Note: the PDK is modified. The flow below ran on IHP SG13G2 with a modified .lib file, in which the cells' delays, pin capacitances and power were randomly rescaled. The results are therefore not those of the original IHP SG13G2. The other PDK files (.lef, .gds, wire RC) are unchanged.

`src/rtl/nibble_serial_adder_pkg.sv`:
```
// -----------------------------------------------------------------------------
// nibble_serial_adder_pkg
// Shared definitions for the nibble-serial adder:
//   NIBBLE_W    - width of one adder slice (always 4)
//   NIBBLES_DEF - default number of nibbles per operand
//   state_t     - control FSM state type (also exported on the debug port)
// -----------------------------------------------------------------------------
package nibble_serial_adder_pkg;

   localparam int NIBBLE_W    = 4;
   localparam int NIBBLES_DEF = 4;

   typedef enum logic [1:0] {
      ST_IDLE = 2'd0,
      ST_RUN  = 2'd1,
      ST_DONE = 2'd2
   } state_t;

endpackage

```
`src/rtl/nibble_serial_adder_four_bit_adder.sv`:
```
// -----------------------------------------------------------------------------
// four_bit_adder
// Combinational 4-bit ripple slice: {c_out, sum} = x + y + c_in.
// Ports:
//   x, y   - 4-bit addends
//   c_in   - carry in
//   sum    - 4-bit result
//   c_out  - carry out
// -----------------------------------------------------------------------------
module four_bit_adder (
   input  logic [3:0] x,
   input  logic [3:0] y,
   input  logic       c_in,
   output logic [3:0] sum,
   output logic       c_out
);

   logic [4:0] total;

   assign total = {1'b0, x} + {1'b0, y} + {4'b0000, c_in};
   assign sum   = total[3:0];
   assign c_out = total[4];

endmodule

```
`src/rtl/nibble_serial_adder.sv`:
```
// -----------------------------------------------------------------------------
// nibble_serial_adder
// Adds two W-bit operands (W = 4*NIBBLES) one nibble per clock through a single
// four_bit_adder. An operand set is captured on the accept edge, NIBBLES RUN
// cycles follow, and the result is held in DONE until the consumer takes it.
//
// Handshakes: a transfer happens on a rising clk edge where valid and ready are
// both 1. in_ready is 1 only in IDLE; out_valid is 1 only in DONE and, once
// high, stays high with stable sum/c_out/ovf until out_ready is seen.
//
// Ports:
//   clk, rst           - clock, asynchronous active-high reset
//   in_valid, in_ready - operand handshake (x, y, c_in)
//   x, y, c_in         - operands and carry into nibble 0
//   out_valid,out_ready- result handshake
//   sum, c_out, ovf    - result, carry out of top nibble, signed overflow
//   state_dbg          - current FSM state, for observation only
// -----------------------------------------------------------------------------
module nibble_serial_adder
   import nibble_serial_adder_pkg::*;
#(
   parameter int NIBBLES = NIBBLES_DEF
) (
   input  logic                      clk,
   input  logic                      rst,
   input  logic                      in_valid,
   output logic                      in_ready,
   input  logic [NIBBLE_W*NIBBLES-1:0] x,
   input  logic [NIBBLE_W*NIBBLES-1:0] y,
   input  logic                      c_in,
   output logic                      out_valid,
   input  logic                      out_ready,
   output logic [NIBBLE_W*NIBBLES-1:0] sum,
   output logic                      c_out,
   output logic                      ovf,
   output state_t                    state_dbg
);

   localparam int W     = NIBBLE_W * NIBBLES;
   localparam int IDX_W = $clog2(NIBBLES);

   state_t             state_q;
   state_t             state_d;

   logic [W-1:0]       x_q;
   logic [W-1:0]       y_q;
   logic               carry_q;
   logic [IDX_W-1:0]   idx_q;
   logic [W-1:0]       sum_q;
   logic               c_out_q;
   logic               ovf_q;

   logic [NIBBLE_W-1:0] a_nib;
   logic [NIBBLE_W-1:0] b_nib;
   logic [NIBBLE_W-1:0] nib_sum;
   logic                nib_carry;
   logic                last_nib;

   assign last_nib = (idx_q == IDX_W'(NIBBLES - 1));

   // ---------------------------------------------------------------------------
   // Control FSM
   // ---------------------------------------------------------------------------
   always_ff @(posedge clk or posedge rst) begin
      if (rst) begin
         state_q <= ST_IDLE;
      end else begin
         state_q <= state_d;
      end
   end

   always_comb begin
      state_d = state_q;
      case (state_q)
         ST_IDLE: if (in_valid)  state_d = ST_RUN;
         ST_RUN:  if (last_nib)  state_d = ST_DONE;
         ST_DONE: if (out_ready) state_d = ST_IDLE;
         default:                state_d = ST_IDLE;
      endcase
   end

   // ---------------------------------------------------------------------------
   // Nibble select: a plain mux on the index, so no shifter or multiplier is
   // built for the slice position.
   // ---------------------------------------------------------------------------
   always_comb begin
      a_nib = '0;
      b_nib = '0;
      for (int i = 0; i < NIBBLES; i++) begin
         if (idx_q == IDX_W'(i)) begin
            a_nib = x_q[i*NIBBLE_W +: NIBBLE_W];
            b_nib = y_q[i*NIBBLE_W +: NIBBLE_W];
         end
      end
   end

   four_bit_adder u_adder (
      .x     (a_nib),
      .y     (b_nib),
      .c_in  (carry_q),
      .sum   (nib_sum),
      .c_out (nib_carry)
   );

   // ---------------------------------------------------------------------------
   // Datapath registers
   // ---------------------------------------------------------------------------
   always_ff @(posedge clk or posedge rst) begin
      if (rst) begin
         x_q     <= '0;
         y_q     <= '0;
         carry_q <= 1'b0;
         idx_q   <= '0;
         sum_q   <= '0;
         c_out_q <= 1'b0;
         ovf_q   <= 1'b0;
      end else begin
         case (state_q)
            ST_IDLE: begin
               if (in_valid) begin
                  x_q     <= x;
                  y_q     <= y;
                  carry_q <= c_in;
                  idx_q   <= '0;
               end
            end
            ST_RUN: begin
               for (int i = 0; i < NIBBLES; i++) begin
                  if (idx_q == IDX_W'(i)) begin
                     sum_q[i*NIBBLE_W +: NIBBLE_W] <= nib_sum;
                  end
               end
               carry_q <= nib_carry;
               if (last_nib) begin
                  // The top slice result is the final sum MSB, so overflow is
                  // decided here from the captured operand MSBs.
                  idx_q   <= '0;
                  c_out_q <= nib_carry;
                  ovf_q   <= (x_q[W-1] == y_q[W-1]) &&
                             (nib_sum[NIBBLE_W-1] != x_q[W-1]);
               end else begin
                  idx_q <= idx_q + IDX_W'(1);
               end
            end
            default: begin
            end
         endcase
      end
   end

   assign in_ready  = (state_q == ST_IDLE);
   assign out_valid = (state_q == ST_DONE);
   assign sum       = sum_q;
   assign c_out     = c_out_q;
   assign ovf       = ovf_q;
   assign state_dbg = state_q;

endmodule

```
`config.mk`:
```
export PLATFORM = ihp-sg13g2
export DESIGN_NAME = nibble_serial_adder
export DESIGN_NICKNAME = d
export VERILOG_FILES = /design/src/rtl/nibble_serial_adder_pkg.sv /design/src/rtl/nibble_serial_adder_four_bit_adder.sv /design/src/rtl/nibble_serial_adder.sv
export SDC_FILE = /design/constraint.sdc
export NUM_CORES = 1
export LEC_CHECK = 0
export BUFFER_PORTS_ARGS = -buffer_cell sg13g2_buf_4
export CAP_MARGIN = 20
export CORE_ASPECT_RATIO = 1.25
export CORE_UTILIZATION = 50
export DETAILED_ROUTE_END_ITERATION = 16
export HOLD_SLACK_MARGIN = 0.15
export LIB_FILES = /design/modified/sg13g2_stdcell_typ_1p20V_25C.lib
export PLACE_DENSITY = 0.76
export SYNTH_ARGS = -nofsm -noshare
export SYNTH_HDL_FRONTEND = slang
export SYNTH_SLANG_ARGS = --single-unit
```
`constraint.sdc`:
```
create_clock -name clk -period 5.87 [get_ports clk]
set_input_delay 1.174 -clock clk [delete_from_list [all_inputs] [get_ports clk]]
set_output_delay 1.174 -clock clk [all_outputs]
set_load 0.02 [all_outputs]
```
`ihp-sg13g2_excerpts/config.mk`:
```
# Excerpt of ihp-sg13g2/config.mk
# The design's config.mk overrides what is set with ?=.
export DONT_USE_CELLS += \
sg13g2_lgcp_1 \
sg13g2_sighold \
sg13g2_slgcp_1 \
sg13g2_dfrbp_2
export IO_PLACER_V ?= Metal2
export IO_PLACER_H ?= Metal3
export MIN_ROUTING_LAYER    ?= Metal2
export MAX_ROUTING_LAYER    ?= Metal5
```
`ihp-sg13g2_excerpts/tech.lef`:
```
# Excerpt of ihp-sg13g2/lef/sg13g2_tech.lef
LAYER Metal1
  TYPE ROUTING ;
  DIRECTION HORIZONTAL ;
  PITCH 0.42 ;
  WIDTH 0.16 ;
END Metal1
LAYER Metal2
  TYPE ROUTING ;
  DIRECTION VERTICAL ;
  PITCH 0.48 ;
  WIDTH 0.20 ;
END Metal2
LAYER Metal3
  TYPE ROUTING ;
  DIRECTION HORIZONTAL ;
  PITCH 0.42 ;
  WIDTH 0.20 ;
END Metal3
LAYER Metal4
  TYPE ROUTING ;
  DIRECTION VERTICAL ;
  PITCH 0.48 ;
  WIDTH 0.20 ;
END Metal4
LAYER Metal5
  TYPE ROUTING ;
  DIRECTION HORIZONTAL ;
  PITCH 0.42 ;
  WIDTH 0.20 ;
END Metal5
# Excerpt of ihp-sg13g2/lef/sg13g2_stdcell.lef
SITE CoreSite
  CLASS CORE ;
  SIZE 0.48 BY 3.78 ;
END CoreSite
```
`ihp-sg13g2_excerpts/setRC.tcl`:
```
# Excerpt of ihp-sg13g2/setRC.tcl
# kohm/um and pF/um, for estimates until the routed wires are extracted.
set_layer_rc -layer Metal2 -resistance 2.53519E-03 -capacitance 1.69121E-04
set_layer_rc -layer Metal3 -resistance 1.54329E-03 -capacitance 1.82832E-04
set_layer_rc -layer Metal4 -resistance 6.31424E-04 -capacitance 1.66454E-04
set_layer_rc -layer Metal5 -resistance 6.84051E-04 -capacitance 8.57431E-05
set_wire_rc -signal -resistance 2.07259E-03 -capacitance 1.73072E-04
set_wire_rc -clock -resistance 2.48603E-03 -capacitance 1.44812E-04
```
`ihp-sg13g2_excerpts/modified/cells.lib`:
```
/* modified .lib: these are not the original PDK's values */
/* Excerpt of the modified library that the flow read. It holds, for a selection of cell families,
   the type with the most instances after synthesis (run 1). Some cells of the worst setup path
   after layout (run 1) are included. Some of that path's arcs have their delay table, with only the
   index points near the path's slews and loads. Of an arc's conditions, only those that set its
   delay on the path are kept. The other tables are samples, cut to their first index points.
   Everything else is left out. */
/* /design/modified/sg13g2_stdcell_typ_1p20V_25C.lib (modified) */
library (sg13g2_stdcell_typ_1p20V_25C) {
  delay_model : table_lookup;
  capacitive_load_unit (1,pf);
  leakage_power_unit : "1pW";
  time_unit : "1ns";
  voltage_unit : "1V";
  nom_voltage : 1.2;
  power_lut_template (POWER_7x7ds1) {
    variable_1 : input_transition_time;
    variable_2 : total_output_net_capacitance;
  }
  lu_table_template (TIMING_DELAY_7x7ds1) {
    variable_1 : input_net_transition;
    variable_2 : total_output_net_capacitance;
  }
  power_lut_template (passive_POWER_7x1ds1) {
    variable_1 : input_transition_time;
  }
  cell (sg13g2_a21o_1) {
    area : 12.7008;
    cell_leakage_power : 440.063;
    pin (X) {
      direction : "output";
      function : "((A1*A2)+B1)";
    }
    pin (A1) {
      direction : "input";
      capacitance : 0.00271758;
      rise_capacitance : 0.00270998;
      fall_capacitance : 0.00272519;
    }
    pin (A2) {
      direction : "input";
      capacitance : 0.00280734;
      rise_capacitance : 0.00285139;
      fall_capacitance : 0.00276328;
    }
    pin (B1) {
      direction : "input";
      capacitance : 0.00263163;
      rise_capacitance : 0.00269596;
      fall_capacitance : 0.00256731;
    }
  }
  cell (sg13g2_a221oi_1) {
    area : 14.5152;
    pin (Y) {
      direction : "output";
      function : "!((A1*A2)+(B1*B2)+C1)";
      timing () {
        related_pin : "B2";
        timing_sense : negative_unate;
        timing_type : combinational;
        when : "(A1 * !A2 * B1 * !C1)";
        cell_rise (TIMING_DELAY_7x7ds1) {
          index_1 ("0.0186, 0.0966, 0.174");
          index_2 ("0.001, 0.0234");
          values ( \
            "0.182471, 0.52173", \
            "0.231654, 0.573903", \
            "0.267731, 0.61938" \
          );
        }
      }
    }
    pin (A1) {
      direction : "input";
      capacitance : 0.00296655;
      rise_capacitance : 0.00294125;
      fall_capacitance : 0.00299185;
    }
    pin (A2) {
      direction : "input";
      capacitance : 0.00300247;
      rise_capacitance : 0.00305076;
      fall_capacitance : 0.00295419;
    }
    pin (B1) {
      direction : "input";
      capacitance : 0.00292453;
      rise_capacitance : 0.00291621;
      fall_capacitance : 0.00293285;
    }
    pin (B2) {
      direction : "input";
      capacitance : 0.00302059;
      rise_capacitance : 0.00308525;
      fall_capacitance : 0.00295594;
    }
    pin (C1) {
      direction : "input";
      capacitance : 0.0028559;
      rise_capacitance : 0.00293337;
      fall_capacitance : 0.00277843;
    }
  }
  cell (sg13g2_and2_1) {
    area : 9.072;
    cell_leakage_power : 379.804;
    pin (X) {
      direction : "output";
      function : "(A*B)";
    }
    pin (A) {
      direction : "input";
      capacitance : 0.00259341;
      rise_capacitance : 0.00259526;
      fall_capacitance : 0.00259155;
    }
    pin (B) {
      direction : "input";
      capacitance : 0.00258684;
      rise_capacitance : 0.00264129;
      fall_capacitance : 0.00253239;
    }
  }
  cell (sg13g2_and3_1) {
    area : 12.7008;
    pin (X) {
      direction : "output";
      function : "(A*B*C)";
      timing () {
        related_pin : "B";
        timing_sense : positive_unate;
        timing_type : combinational;
        cell_fall (TIMING_DELAY_7x7ds1) {
          index_1 ("0.0186, 0.0966");
          index_2 ("0.001, 0.0234, 0.039");
          values ( \
            "0.0610617, 0.114669, 0.147455", \
            "0.0953231, 0.149905, 0.18272" \
          );
        }
      }
    }
    pin (A) {
      direction : "input";
      capacitance : 0.00258643;
      rise_capacitance : 0.00257917;
      fall_capacitance : 0.00259369;
    }
    pin (B) {
      direction : "input";
      capacitance : 0.0025647;
      rise_capacitance : 0.00260766;
      fall_capacitance : 0.00252174;
    }
    pin (C) {
      direction : "input";
      capacitance : 0.00257293;
      rise_capacitance : 0.00262814;
      fall_capacitance : 0.00251772;
    }
  }
  cell (sg13g2_buf_1) {
    area : 7.2576;
    cell_leakage_power : 281.308;
    pin (X) {
      direction : "output";
      function : "A";
      timing () {
        related_pin : "A";
        timing_sense : positive_unate;
        timing_type : combinational;
        cell_rise (TIMING_DELAY_7x7ds1) {
          index_1 ("0.0186, 0.0966, 0.174");
          index_2 ("0.0234, 0.039, 0.0648, 0.108");
          values ( \
            "0.107243, 0.147769, 0.214662, 0.326401", \
            "0.138782, 0.179374, 0.246162, 0.358072", \
            "0.158824, 0.199339, 0.266239, 0.378" \
          );
        }
      }
    }
    pin (A) {
      direction : "input";
      capacitance : 0.00181071;
      rise_capacitance : 0.00183418;
      fall_capacitance : 0.00178724;
    }
  }
  cell (sg13g2_dfrbpq_1) {
    area : 48.9888;
    cell_leakage_power : 1378.39;
    pin (Q) {
      direction : "output";
      function : "IQ";
      timing () {
        related_pin : "CLK";
        timing_sense : non_unate;
        timing_type : rising_edge;
        cell_rise (TIMING_DELAY_7x7ds1) {
          index_1 ("0.0186, 0.0966");
          index_2 ("0.001, 0.0234, 0.039");
          values ( \
            "0.168817, 0.23928, 0.286062", \
            "0.209394, 0.280478, 0.327385" \
          );
        }
      }
    }
    pin (CLK) {
      direction : "input";
      capacitance : 0.00252041;
      rise_capacitance : 0.00270211;
      fall_capacitance : 0.00230842;
      internal_power () {
        rise_power (passive_POWER_7x1ds1) {
          index_1 ("0.0186, 0.0966");
          values ( \
            "0.00718042, 0.00692933" \
          );
        }
      }
    }
    pin (D) {
      direction : "input";
      capacitance : 0.00129185;
      rise_capacitance : 0.00128267;
      fall_capacitance : 0.00130105;
    }
    pin (RESET_B) {
      direction : "input";
      capacitance : 0.00462886;
      rise_capacitance : 0.0046379;
      fall_capacitance : 0.00462133;
    }
    ff (IQ,IQN) {
      clear : "RESET_B'";
      clocked_on : "CLK";
      next_state : "D";
    }
  }
  cell (sg13g2_inv_1) {
    area : 5.4432;
    cell_leakage_power : 95.7649;
    pin (Y) {
      direction : "output";
      function : "!(A)";
      timing () {
        related_pin : "A";
        timing_sense : negative_unate;
        timing_type : combinational;
        cell_rise (TIMING_DELAY_7x7ds1) {
          index_1 ("0.0186, 0.0966");
          index_2 ("0.001, 0.0234");
          values ( \
            "0.0289962, 0.119705", \
            "0.0561651, 0.179604" \
          );
        }
      }
    }
    pin (A) {
      direction : "input";
      capacitance : 0.00283878;
      rise_capacitance : 0.00289001;
      fall_capacitance : 0.00278755;
    }
  }
  cell (sg13g2_mux2_1) {
    area : 18.144;
    cell_leakage_power : 640.481;
    pin (X) {
      direction : "output";
      function : "(!S*A0)+(S*A1)";
      internal_power () {
        related_pin : "S";
        rise_power (POWER_7x7ds1) {
          index_1 ("0.0186, 0.0966, 0.174");
          index_2 ("0.001, 0.0234");
          values ( \
            "0.00789679, 0.00822791", \
            "0.00781732, 0.00813166", \
            "0.00779018, 0.00804292" \
          );
        }
      }
    }
    pin (A0) {
      direction : "input";
      capacitance : 0.00230786;
      rise_capacitance : 0.0023431;
      fall_capacitance : 0.00227261;
    }
    pin (A1) {
      direction : "input";
      capacitance : 0.00239423;
      rise_capacitance : 0.00242933;
      fall_capacitance : 0.00235913;
    }
    pin (S) {
      direction : "input";
      capacitance : 0.00419176;
      rise_capacitance : 0.00423017;
      fall_capacitance : 0.00415334;
    }
  }
  cell (sg13g2_mux4_1) {
    area : 38.1024;
    pin (X) {
      direction : "output";
      function : "(A0*(!S0*!S1))+(A1*(S0*!S1))+(A2*(!S0*S1))+(A3*(S0*S1))";
      timing () {
        related_pin : "S0";
        timing_sense : negative_unate;
        timing_type : combinational;
        when : "(A2 * !A3 * S1)";
        cell_fall (TIMING_DELAY_7x7ds1) {
          index_1 ("0.0966, 0.174, 0.3294");
          index_2 ("0.001, 0.0234");
          values ( \
            "0.274281, 0.36882", \
            "0.303831, 0.398268", \
            "0.347312, 0.441525" \
          );
        }
      }
    }
    pin (A0) {
      direction : "input";
      capacitance : 0.00230939;
      rise_capacitance : 0.00234548;
      fall_capacitance : 0.0022733;
    }
    pin (A1) {
      direction : "input";
      capacitance : 0.00229058;
      rise_capacitance : 0.00232446;
      fall_capacitance : 0.00225672;
    }
    pin (A2) {
      direction : "input";
      capacitance : 0.00230827;
      rise_capacitance : 0.00234292;
      fall_capacitance : 0.00227362;
    }
    pin (A3) {
      direction : "input";
      capacitance : 0.00235953;
      rise_capacitance : 0.00239321;
      fall_capacitance : 0.00232584;
    }
    pin (S0) {
      direction : "input";
      capacitance : 0.00684649;
      rise_capacitance : 0.00815945;
      fall_capacitance : 0.00553353;
    }
    pin (S1) {
      direction : "input";
      capacitance : 0.00416498;
      rise_capacitance : 0.00421084;
      fall_capacitance : 0.00411912;
    }
  }
  cell (sg13g2_nand2_1) {
    area : 7.2576;
    cell_leakage_power : 108.869;
    pin (Y) {
      direction : "output";
      function : "!(A*B)";
    }
    pin (A) {
      direction : "input";
      capacitance : 0.0024819;
      rise_capacitance : 0.00251777;
      fall_capacitance : 0.00244603;
    }
    pin (B) {
      direction : "input";
      capacitance : 0.00256118;
      rise_capacitance : 0.00266259;
      fall_capacitance : 0.00245977;
    }
  }
  cell (sg13g2_nand3_1) {
    area : 9.072;
    pin (Y) {
      direction : "output";
      function : "!(A*B*C)";
      timing () {
        related_pin : "C";
        timing_sense : negative_unate;
        timing_type : combinational;
        cell_fall (TIMING_DELAY_7x7ds1) {
          index_1 ("0.0186, 0.0966, 0.174");
          index_2 ("0.001, 0.0234, 0.039");
          values ( \
            "0.0777255, 0.261818, 0.388202", \
            "0.112734, 0.304318, 0.43138", \
            "0.135849, 0.340249, 0.468985" \
          );
        }
      }
    }
    pin (A) {
      direction : "input";
      capacitance : 0.0024766;
      rise_capacitance : 0.00250754;
      fall_capacitance : 0.00244567;
    }
    pin (B) {
      direction : "input";
      capacitance : 0.00258816;
      rise_capacitance : 0.00267882;
      fall_capacitance : 0.0024975;
    }
    pin (C) {
      direction : "input";
      capacitance : 0.00256209;
      rise_capacitance : 0.00266621;
      fall_capacitance : 0.00245796;
    }
  }
  cell (sg13g2_nor2_1) {
    area : 7.2576;
    cell_leakage_power : 134.336;
    pin (Y) {
      direction : "output";
      function : "!(A+B)";
      timing () {
        related_pin : "A";
        timing_sense : negative_unate;
        timing_type : combinational;
        cell_rise (TIMING_DELAY_7x7ds1) {
          index_1 ("0.0186, 0.0966");
          index_2 ("0.001, 0.0234");
          values ( \
            "0.0671166, 0.276667", \
            "0.104977, 0.326464" \
          );
        }
      }
    }
    pin (A) {
      direction : "input";
      capacitance : 0.00316231;
      rise_capacitance : 0.00313267;
      fall_capacitance : 0.00319195;
    }
    pin (B) {
      direction : "input";
      capacitance : 0.00303582;
      rise_capacitance : 0.00311248;
      fall_capacitance : 0.00295915;
    }
  }
  cell (sg13g2_o21ai_1) {
    area : 9.072;
    cell_leakage_power : 265.944;
    pin (Y) {
      direction : "output";
      function : "!((A1+A2)*B1)";
      timing () {
        related_pin : "A1";
        timing_sense : negative_unate;
        timing_type : combinational;
        cell_rise (TIMING_DELAY_7x7ds1) {
          index_1 ("0.0186, 0.0966");
          index_2 ("0.001, 0.0234, 0.039");
          values ( \
            "0.0601573, 0.201264, 0.297886", \
            "0.0858135, 0.230429, 0.327305" \
          );
        }
      }
    }
    pin (A1) {
      direction : "input";
      capacitance : 0.00269724;
      rise_capacitance : 0.00277134;
      fall_capacitance : 0.00262314;
    }
    pin (A2) {
      direction : "input";
      capacitance : 0.00267248;
      rise_capacitance : 0.00282203;
      fall_capacitance : 0.00252293;
    }
    pin (B1) {
      direction : "input";
      capacitance : 0.0025677;
      rise_capacitance : 0.0026397;
      fall_capacitance : 0.00249571;
    }
  }
  cell (sg13g2_or2_1) {
    area : 9.072;
    cell_leakage_power : 305.621;
    pin (X) {
      direction : "output";
      function : "(A+B)";
      timing () {
        related_pin : "A";
        timing_sense : positive_unate;
        timing_type : combinational;
        cell_rise (TIMING_DELAY_7x7ds1) {
          index_1 ("0.0186, 0.0966, 0.174");
          index_2 ("0.001, 0.0234, 0.039");
          values ( \
            "0.0789134, 0.171277, 0.232084", \
            "0.130943, 0.224039, 0.28492", \
            "0.164496, 0.25881, 0.319633" \
          );
        }
      }
    }
    pin (A) {
      direction : "input";
      capacitance : 0.00246875;
      rise_capacitance : 0.0024593;
      fall_capacitance : 0.00247819;
    }
    pin (B) {
      direction : "input";
      capacitance : 0.00229712;
      rise_capacitance : 0.00234896;
      fall_capacitance : 0.00224527;
    }
  }
  cell (sg13g2_xnor2_1) {
    area : 14.5152;
    cell_leakage_power : 278.517;
    pin (Y) {
      direction : "output";
      function : "!(A^B)";
      timing () {
        related_pin : "A";
        timing_sense : non_unate;
        timing_type : combinational;
        cell_rise (TIMING_DELAY_7x7ds1) {
          index_1 ("0.0186, 0.0966");
          index_2 ("0.001, 0.0234, 0.039");
          values ( \
            "0.0495005, 0.169638, 0.251476", \
            "0.0745634, 0.198911, 0.28108" \
          );
        }
      }
      internal_power () {
        related_pin : "B";
        rise_power (POWER_7x7ds1) {
          index_1 ("0.0186, 0.0966, 0.174");
          index_2 ("0.001, 0.0234");
          values ( \
            "0.00922741, 0.00918906", \
            "0.00883627, 0.00901914", \
            "0.00884274, 0.00903531" \
          );
        }
      }
    }
    pin (A) {
      direction : "input";
      capacitance : 0.00477852;
      rise_capacitance : 0.00480673;
      fall_capacitance : 0.00475031;
    }
    pin (B) {
      direction : "input";
      capacitance : 0.00432506;
      rise_capacitance : 0.00434317;
      fall_capacitance : 0.00430696;
    }
  }
}
```
Results with the modified .lib:
=== Cells and area after synthesis (run 1), for the excerpt's cell types ===
{| class="wikitable"
|+ Cells by type
! cell type !! count !! total area (um2)
|-
| dfrbpq_1 || 55 || 2694.4
|-
| mux2_1 || 48 || 870.9
|-
| nand2_1 || 10 || 72.6
|-
| mux4_1 || 8 || 304.8
|-
| xnor2_1 || 6 || 87.1
|-
| nand3_1 || 6 || 54.4
|-
| nor2_1 || 6 || 43.5
|-
| o21ai_1 || 5 || 45.4
|-
| inv_1 || 5 || 27.2
|-
| a21o_1 || 4 || 50.8
|-
| and2_1 || 4 || 36.3
|-
| and3_1 || 3 || 38.1
|-
| or2_1 || 3 || 27.2
|-
| buf_1 || 3 || 21.8
|-
| a221oi_1 || 1 || 14.5
|-
| types not in the excerpt (9) || 19 || 272.0
|-
| all cells || 186 || 4661.0
|}

=== Cell delays on the worst setup path of the routed design (run 1) ===
With extracted wires. A load is pins plus wire; the timer also models wire resistance, so a delay can differ from the table's value at that load.

* Path type: register to register
* Launch clock arrival: 0.2060 ns

{| class="wikitable"
|+ Arcs
! cell type !! pins !! edge in and out !! input wire delay (ns) !! input slew (ns) !! fanout !! load capacitance (pF) !! cell delay (ns) !! output arrival (ns)
|-
| dfrbpq_1 || CLK->Q || rise->rise || 0.0000 || 0.0405 || 5 || 0.0330 || 0.2793 || 0.4852
|-
| buf_1 || A->X || rise->rise || 0.0006 || 0.1504 || 6 || 0.0608 || 0.2489 || 0.7347
|-
| mux4_1 || S0->X || rise->fall || 0.0007 || 0.2340 || 3 || 0.0144 || 0.3769 || 1.1124
|-
| a21o_1 || A2->X || fall->fall || 0.0002 || 0.0890 || 3 || 0.0119 || 0.2728 || 1.3854
|-
| and3_1 || B->X || fall->fall || 0.0001 || 0.0898 || 1 || 0.0062 || 0.1049 || 1.4904
|-
| a221oi_1 || B2->Y || fall->rise || 0.0001 || 0.0293 || 3 || 0.0102 || 0.3282 || 1.8187
|-
| a21o_1 || A1->X || rise->rise || 0.0001 || 0.3314 || 1 || 0.0039 || 0.3216 || 2.1404
|-
| nand3_1 || C->Y || rise->fall || 0.0000 || 0.0673 || 1 || 0.0023 || 0.1108 || 2.2512
|}

* Arrival: 2.2512 ns
* Data required time: 5.9352 ns
* Setup slack: 3.6840 ns

Results with the modified .lib:
==> results of run 1 <==
## stage by stage
step           worst slack, ns  util (%)  area (µm²)
2_1_floorplan            3.218         -        4661
3_3_place_gp             3.600     60.45        5498
3_5_place_dp             3.553     60.45        5498
4_1_cts                  3.672     61.95        5634
5_1_grt                  3.464     61.95        5634
6_report                 3.684     61.95        5634
## how the worst min path moves through the flow
| stage | startpoint | end | depth (start not counted) |
|---|---|---|---|
| floorplan | y_q[7]$_DFFE_PP0P_ | y_q[7]$_DFFE_PP0P_ | 1 |
| global placement | c_out$_DFFE_PP0P_ | c_out$_DFFE_PP0P_ | 2 |
| detailed placement | c_out$_DFFE_PP0P_ | c_out$_DFFE_PP0P_ | 2 |
| CTS | c_out$_DFFE_PP0P_ | c_out$_DFFE_PP0P_ | 2 |
| global route | c_out$_DFFE_PP0P_ | c_out$_DFFE_PP0P_ | 2 |
| finish | c_out$_DFFE_PP0P_ | c_out$_DFFE_PP0P_ | 2 |
## cell families (layout without fill, tap and decap cells)
logic type / count (synthesis) / in the layout / share of synthesized area (%)
AOI/OAI and AO/OA: 14 / 14 / 3.306
buffers and inverters: 12 / 91 / 3.503
xor gates and xnor gates: 8 / 8 / 2.491
muxes: 56 / 56 / 25.22
DFF: 55 / 55 / 57.81
and+or+nand+nor: 41 / 41 / 7.669
## routing by layer
| metal | wire (µm) | track usage (%) |
|---|---|---|
| Metal5 | 0 | 0 |
| Metal4 | 49 | 0 |
| Metal3 | 3200 | 9.890 |
| Metal2 | 3853 | 14.77 |
## registers in the layout (all words and copies together), names as in the netlist
name and count:
c_out 1, carry_q 1, idx_q 2, ovf 1, state_dbg 2, sum 16
x_q 16, y_q 16
## critical path, stage by stage, from the launching register on
cell and delay [ns]:
dfrbpq_1 0.28, buf_1 0.25, mux4_1 0.38, a21o_1 0.27
and3_1 0.10, a221oi_1 0.33, a21o_1 0.32, nand3_1 0.11
## cells in the mapped netlist, drive strengths merged
master / number
dfrbpq: 55
a22oi: 4
and2: 4
or2: 3
mux2: 48
nor3: 2
mux4: 8
and3: 3
a21o: 4
a221oi: 1
o21ai: 5
nand3: 6
nor2: 8
inv: 5
buf: 7
nor2b: 2
xnor2: 6
nand2: 10
xor2: 2
nand2b: 3
## layout make-up
| cell class | count | share of cell area (%) |
|---|---|---|
| Clock buffer | 9 | 2.319 |
| Multi-Input combinational cell | 119 | 32.01 |
| Inverter | 5 | 0.4831 |
| Timing Repair Buffer | 76 | 17.26 |
| Clock inverter | 1 | 0.09662 |
| Sequential cell | 55 | 47.83 |
==> run metrics, run 1 <==
most frequent cells in the layout 67 x buf_4, 55 x dfrbpq_1, 48 x mux2_1; Tcrit/Tclk final ~37%; H-Tree Depth 3; final antenna-violating net count 0; Netlist cell types 24; worst min path class reg2reg; FF-to-FF Start idx_q[0]$_DFFE_PP0P_; Yosys reg bits 55; sequential cell area around 2700 µm²; startpoint types flop; Core Rows 28; unrepaired setup endpoints after global routing no; # resized after CTS 0; Core ar. 9094 µm²; multi-input logic area between 1500 and 2000 µm²; Via density approximately 5.7; Post-CTS Setup Bufs 0; largest cells by area after synthesis dfrbpq_1 58%, mux2_1 19%, mux4_1 6.5%, buf_16 1.9%, xnor2_1 1.9%; Root Buffer buf_4; setup TNS 0 ns; global-route wire length before repair about 11000 µm; outcome complete, no violations; clock sink count 55; final hold slack 0.3173 ns; share of post-route cells with drive strength above 1 about a quarter; first drt pass iteration count 4; initial antenna violation count 0; Post-Route Skew about 0.0026 ns; area fraction of the dominant cell type after synthesis between 50% and 60%; CTS max path bufs 2; Post-Layout Cell Count ~270; GRT Overall Usage 6.035%; number of max-fanout violations in the final report 0; DRC 0; arrival time worst endpoint approximately 2.3 ns; crit path capture ovf$_DFFE_PP0P_; I/O pins between 50 and 60; total global routing overflow 0; Max Freq around 0.46 GHz; Worst Max-Slew Pin Slew approximately 0.58 ns; Final setup viols 0; cell area after synthesis roughly 4700 µm²; Register-to-Register Path Depth 7; routability cong. 0.5079; vias in the first global route about 1700; max-slew violations 0; Hold Vio Cnt, Final 0; Yosys Warn Count 1; Hold-fix buffers, CTS 0; r2r endpoint ovf$_DFFE_PP0P_; CTS tree done; final WL between 7000 and 8000 µm; Tmin final approximately 2.2 ns; CTS buffer count 9; crit path from idx_q[0]$_DFFE_PP0P_; Die Height ~140 µm; Synth area leader dfrbpq_1; dpl cells ~260; Slew HR 77.07%; 1st-iter DRT viols 87; CP Class reg2reg; largest net degree at the start of global routing 9; Fillers 422; maxcap violations 0; WP data required around 5.9 ns; Synth Instances 186; Worst setup EP type flop; full die area approximately 17000 µm²; count of input and output buffers 58; worst-skew pair later-pin latency around 0.21 ns; commonest non-fill, non-tap cell in the layout buf_4; crit path max fanout 6; fin nets about 300; flop-to-flop setup slack 3.68 ns; routed vias ~1500; Area Growth Syn to Fin 20.86%; Initial Utilization between 50 and 60%; DP Wirelength just under 6000 µm; Worst-path clk slew around 0.04 ns; Mapped Nets 223; post-synthesis sequential area ratio 57.81%; Die Width 121.4 µm; TAP cells 0; diodes inserted 0; WL/cell 26.80 µm; Syn Area/Cell about 25 µm²
Power of run 1 is left out: the tool's default activity adds up to more than one toggle a clock period on the data nets, which glitch-free logic cannot reach.
==> run 2: changes to the inputs <==
--- a/config.mk
+++ b/config.mk
@@ -8,11 +8,11 @@
 export BUFFER_PORTS_ARGS = -buffer_cell sg13g2_buf_4
 export CAP_MARGIN = 20
 export CORE_ASPECT_RATIO = 1.25
-export CORE_UTILIZATION = 50
+export CORE_UTILIZATION = 49
 export DETAILED_ROUTE_END_ITERATION = 16
 export HOLD_SLACK_MARGIN = 0.15
 export LIB_FILES = /design/modified/sg13g2_stdcell_typ_1p20V_25C.lib
-export PLACE_DENSITY = 0.76
+export PLACE_DENSITY = 0.77
 export SYNTH_ARGS = -nofsm -noshare
 export SYNTH_HDL_FRONTEND = slang
 export SYNTH_SLANG_ARGS = --single-unit
==> constraint.sdc (replaced) <==
create_clock -name clk -period 1.9 [get_ports clk]
set_input_delay 0.38 -clock clk [delete_from_list [all_inputs] [get_ports clk]]
set_output_delay 0.38 -clock clk [all_outputs]
set_load 0.02 [all_outputs]
Results with the modified .lib:
==> run 2 against run 1 <==
Compared with the run above: clock skew is 0.0017 ns higher; first-iteration DRC count stayed put; cell count up 5.7%; core utilization rose by 0.82 points; fmax up 24%; worst hold slack got worse by 0.00067 ns; count of clock-buffer cells in the layout unchanged; setup slack worse by 3.6 ns; global-route usage barely moved; routed wire length increased by 5.8%; register-to-register slack got worse by 3.6 ns; die area up 1.5%; largest cell class unchanged.
==> run metrics, run 2 (synthesized netlist as in run 1, its figures left out) <==
initial antenna violation count 0; Worst setup EP type flop; CTS tree done; Via density about 5.9; 1st-iter DRT viols 87; critical path depth 6; vias in the first global route between 1500 and 2000; total global routing overflow 0; hold path depth 2; CTS buffer count 9; TAP cells 0; diodes inserted 0; pre-CTS WS -0.02638 ns; Slew HR a little under nine tenths; Core ar. 9195 µm²; outcome complete, no violations; post-route setup slack about 0.13 ns; global-route wire length before repair roughly 12000 µm; worst min path class reg2reg; Die Width roughly 120 µm; dpl cell area approximately 5600 µm²; WP data required just under 2 ns; max-slew violations 0; Final setup viols 0; fin nets 318; maxcap violations 0; Worst-path clk slew approximately 0.040 ns; Max Freq between 0.5 and 0.6 GHz; final WL approximately 7500 µm; final hold slack approximately 0.32 ns; Register-to-Register Path Depth 6; most frequent cell on the critical path a21o_1; routability cong. 0.5020; dpl cells around 270; Post-Route Skew about 0.0043 ns; startpoint types flop; CTS max path bufs 2; unrepaired setup endpoints after global routing yes; share of post-route cells with drive strength above 1 roughly a quarter; Hold Vio Cnt, Final 0; Post-Layout Cell Count 280; count of input and output buffers 58; commonest non-fill, non-tap cell in the layout buf_4; DP Wirelength 6162 µm; final antenna-violating net count 0; Buf+Inv Stages, Crit Path 0; min-delay src c_out$_DFFE_PP0P_; FF-to-FF Start idx_q[0]$_DFFE_PP0P_; Top delay family on crit path compound AO/OA/AOI/OAI gates; Tcrit/Tclk final ~93%; Core Rows 28; first drt pass iteration count 4; Root Buffer buf_4; Tmin final ~1.8 ns; crit path from idx_q[0]$_DFFE_PP0P_; fin area approximately 5800 µm²; H-Tree Depth 3; worst-skew pair later-pin latency roughly 0.2 ns; crit path max fanout 7; Area Growth Syn to Fin 23.82%; Worst Max-Slew Pin Slew about 0.36 ns; DRC 0; Die Height about 140 µm; Initial Utilization just over 50%; arrival time worst endpoint 1.82 ns; GRT Overall Usage 6.078%; number of max-fanout violations in the final report 0; most frequent cells in the layout 68 x buf_4, 54 x dfrbpq_1, 48 x mux2_1; CP Class reg2reg; I/O pins between 50 and 60; full die area 17610 µm²; Slowest cell on crit path mux4_1; Critical Path Max Stage Delay between 0.3 and 0.4 ns; largest net degree at the start of global routing 9; routed vias between 1500 and 2000; WL/cell between 20 and 30 µm; clock sink count 55; cells along the critical path mux4_1 > a21o_1 > and3_1 > a221oi_1 > a21o_1 > nand3_1; Hold-fix buffers, CTS 0
[run 2: cell types whose count changed in the layout (fill, tap and decap cells not counted), sizes merged]
cell and delta:
buf +15
[run 2: final timing paths]
path                                   endpoint  slack (ns)
setup / recovery                ovf$_DFFE_PP0P_        0.13
hold / removal                c_out$_DFFE_PP0P_        0.32
setup reg to reg                ovf$_DFFE_PP0P_        0.13
hold reg to reg               c_out$_DFFE_PP0P_        0.32
max in group asynchronous   y_q[11]$_DFFE_PP0P_        0.94
min in group asynchronous  idx_q[1]$_DFFE_PP0P_        0.53
[run 2: metrics by stage]
step,TNS [ns],util (%)
floorplan,0,-
global placement,0,60.58
detailed placement,-0.02638,60.58
CTS,0,62.08
global route,-0.01468,62.77
finish,0,62.77
[run 2: repair_timing]
action,4_1_cts,5_1_grt
gates resized for setup,1,5
pin swaps,0,8
endpoints found under the setup margin,1,5
setup buffers,0,5
hold endpoints to repair,0,0
[run 2: tightest hold or removal path, stage by stage (launching register included)]
cell	delay, ns
dfrbpq_1	0.20
nand2_1	0.05
o21ai_1	0.04
[run 2: area by class of cell]
class	count	area (µm²)
multi-input cells	119	1807
inverters	5	27.22
clock buffers	9	130.6
repair buffers	91	1105
flip-flops and latches	55	2696
clock inverters	1	5.443
fillers	437	3424
[run 2: metal layers]
layer	global-route usage [%]	vias to the layer above	wire, µm
Metal1	-	906	-
Metal2	14.87	731	4123
Metal3	9.828	28	3224
Metal4	0	0	165
Metal5	0	-	0
Power of run 2 is left out for the same reason.
==> run 3: changes to the inputs <==
==> constraint.sdc (replaced) <==
create_clock -name clk -period 1.9 [get_ports clk]
set_input_delay 0.19 -clock clk [delete_from_list [all_inputs] [get_ports clk]]
set_output_delay 0.19 -clock clk [all_outputs]
set_load 0.02 [all_outputs]
Results with the modified .lib:
==> run 3 against run 2 <==
Compared with the run above: setup slack worse by 0.035 ns; critical path depth stayed put; die area stayed put; clock skew is 0.0017 ns lower; sequential share of layout area is 0.50 points higher.
==> run metrics, run 3 (synthesized netlist as in run 1, its figures left out) <==
crit path from idx_q[0]$_DFFE_PP0P_; Critical Path Max Stage Delay approximately 0.36 ns; largest net degree at the start of global routing 9; Hold Vio Cnt, Final 0; Initial Utilization 50.69%; WL/cell ~28 µm; cells along the critical path mux4_1 > nor2_2 > nor2_1 > a221oi_1 > a21o_1 > nand3_1; worst-skew pair later-pin latency around 0.20 ns; Slowest cell on crit path mux4_1; share of post-route cells with drive strength above 1 25.82%; Tmin final approximately 1.8 ns; H-Tree Depth 3; DP Wirelength about 6400 µm; Post-Route Skew ~0.0027 ns; arrival time worst endpoint 1.87 ns; maxcap violations 0; commonest non-fill, non-tap cell in the layout buf_4; unrepaired setup endpoints after global routing no; crit path max fanout 6; WP data required between 1.5 and 2 ns; Tcrit/Tclk final 94.96%; Area Growth Syn to Fin 22.50%; vias in the first global route ~1800; Slew HR 86.21%; final antenna-violating net count 0; flop-to-flop setup slack ~0.096 ns; TAP cells 0; initial antenna violation count 0; most frequent cells in the layout 67 x buf_4, 54 x dfrbpq_1, 48 x mux2_1; full die area 17610 µm²; number of max-fanout violations in the final report 0; Via density about 6; 1st-iter DRT viols 64; Core ar. roughly 9200 µm²; CP Class reg2reg; CTS buffer count 9; Die Width between 100 and 150 µm; fin nets 313; Worst-path clk slew roughly 0.04 ns; routed vias approximately 1600; worst min path class in2reg; Die Height 144.0 µm; count of input and output buffers 58; diodes inserted 0; r2r endpoint ovf$_DFFE_PP0P_; Root Buffer buf_4; I/O pins 59; FF-to-FF Start idx_q[0]$_DFFE_PP0P_; startpoint types flop; Worst Max-Slew Pin Slew 0.3458 ns; CTS max path bufs 2; Core Rows 28; clock sink count 55; Worst setup EP type flop; CTS tree done; crit path capture ovf$_DFFE_PP0P_; final WL 7746 µm; Max Freq 0.5543 GHz; setup TNS 0 ns; routability cong. roughly 0.5; max-slew violations 0; Register-to-Register Path Depth 6; fin area approximately 5700 µm²; outcome complete, no violations; global-route wire length before repair approximately 12000 µm; Final setup viols 0; DRC 0; first drt pass iteration count 4; dpl cell area 5565 µm²; GRT Overall Usage under 10%; total global routing overflow 0
-- run 3: changes by cell type in the layout (fill, tap and decap cells not counted), sizes merged --
cell | before | now
buf | 100 | 95
-- run 3: cell type report --
class	instances	area, µm²
clock buffer	9	130.6
clock inverter	1	5.443
sequential	55	2696
inverter	5	27.22
timing repair buffer	86	1047
multi-input combinational	119	1804
fill	442	3485
-- run 3: worst min path at each step --
stage	end	depth (start not counted)	slack, ns	startpoint
2_1_floorplan	y_q[7]$_DFFE_PP0P_	1	0.33	y_q[7]$_DFFE_PP0P_
3_3_place_gp	c_out$_DFFE_PP0P_	2	0.31	c_out$_DFFE_PP0P_
3_5_place_dp	c_out$_DFFE_PP0P_	2	0.31	c_out$_DFFE_PP0P_
4_1_cts	y_q[3]$_DFFE_PP0P_	2	0.18	y[3]
5_1_grt	y_q[10]$_DFFE_PP0P_	2	0.16	y[10]
6_report	y_q[3]$_DFFE_PP0P_	2	0.19	y[3]
-- run 3: through the flow --
step | setup slack, ns | instances | util, % | hold WS, ns
floorplan | 0.1926 | 186 | - | 0.3299
finish | 0.09582 | 275 | 62.10 | 0.1881
global placement | 0.07814 | 264 | 60.52 | 0.3099
CTS | 0.01241 | 274 | 62.00 | 0.1773
detailed placement | 0.02219 | 264 | 60.52 | 0.3125
global route | 0.005642 | 275 | 62.10 | 0.1614
-- run 3: metal layers --
layer | vias to the layer above | global-route usage [%] | routed length (µm)
Metal1 | 901 | - | -
Metal5 | - | 0 | 0
Metal4 | 0 | 0.1010 | 179
Metal3 | 22 | 9.996 | 3326
Metal2 | 725 | 15.42 | 4240
-- run 3: repair_timing --
| action | CTS | global route |
|---|---|---|
| hold buffers | 0 | 0 |
| setup buffers | 0 | 1 |
| gates resized for setup | 0 | 1 |
| endpoints found under the setup margin | 0 | 6 |
| endpoints found under the hold margin | 0 | 0 |
-- run 3: worst max-delay path: cells and delay by family (launching register included) --
kind	cells	cell delay, ns
DFF	1	0.28
and+or+nand+nor	3	0.43
muxes	1	0.36
AOI/OAI and AO/OA	2	0.60
Power of run 3 is left out for the same reason.
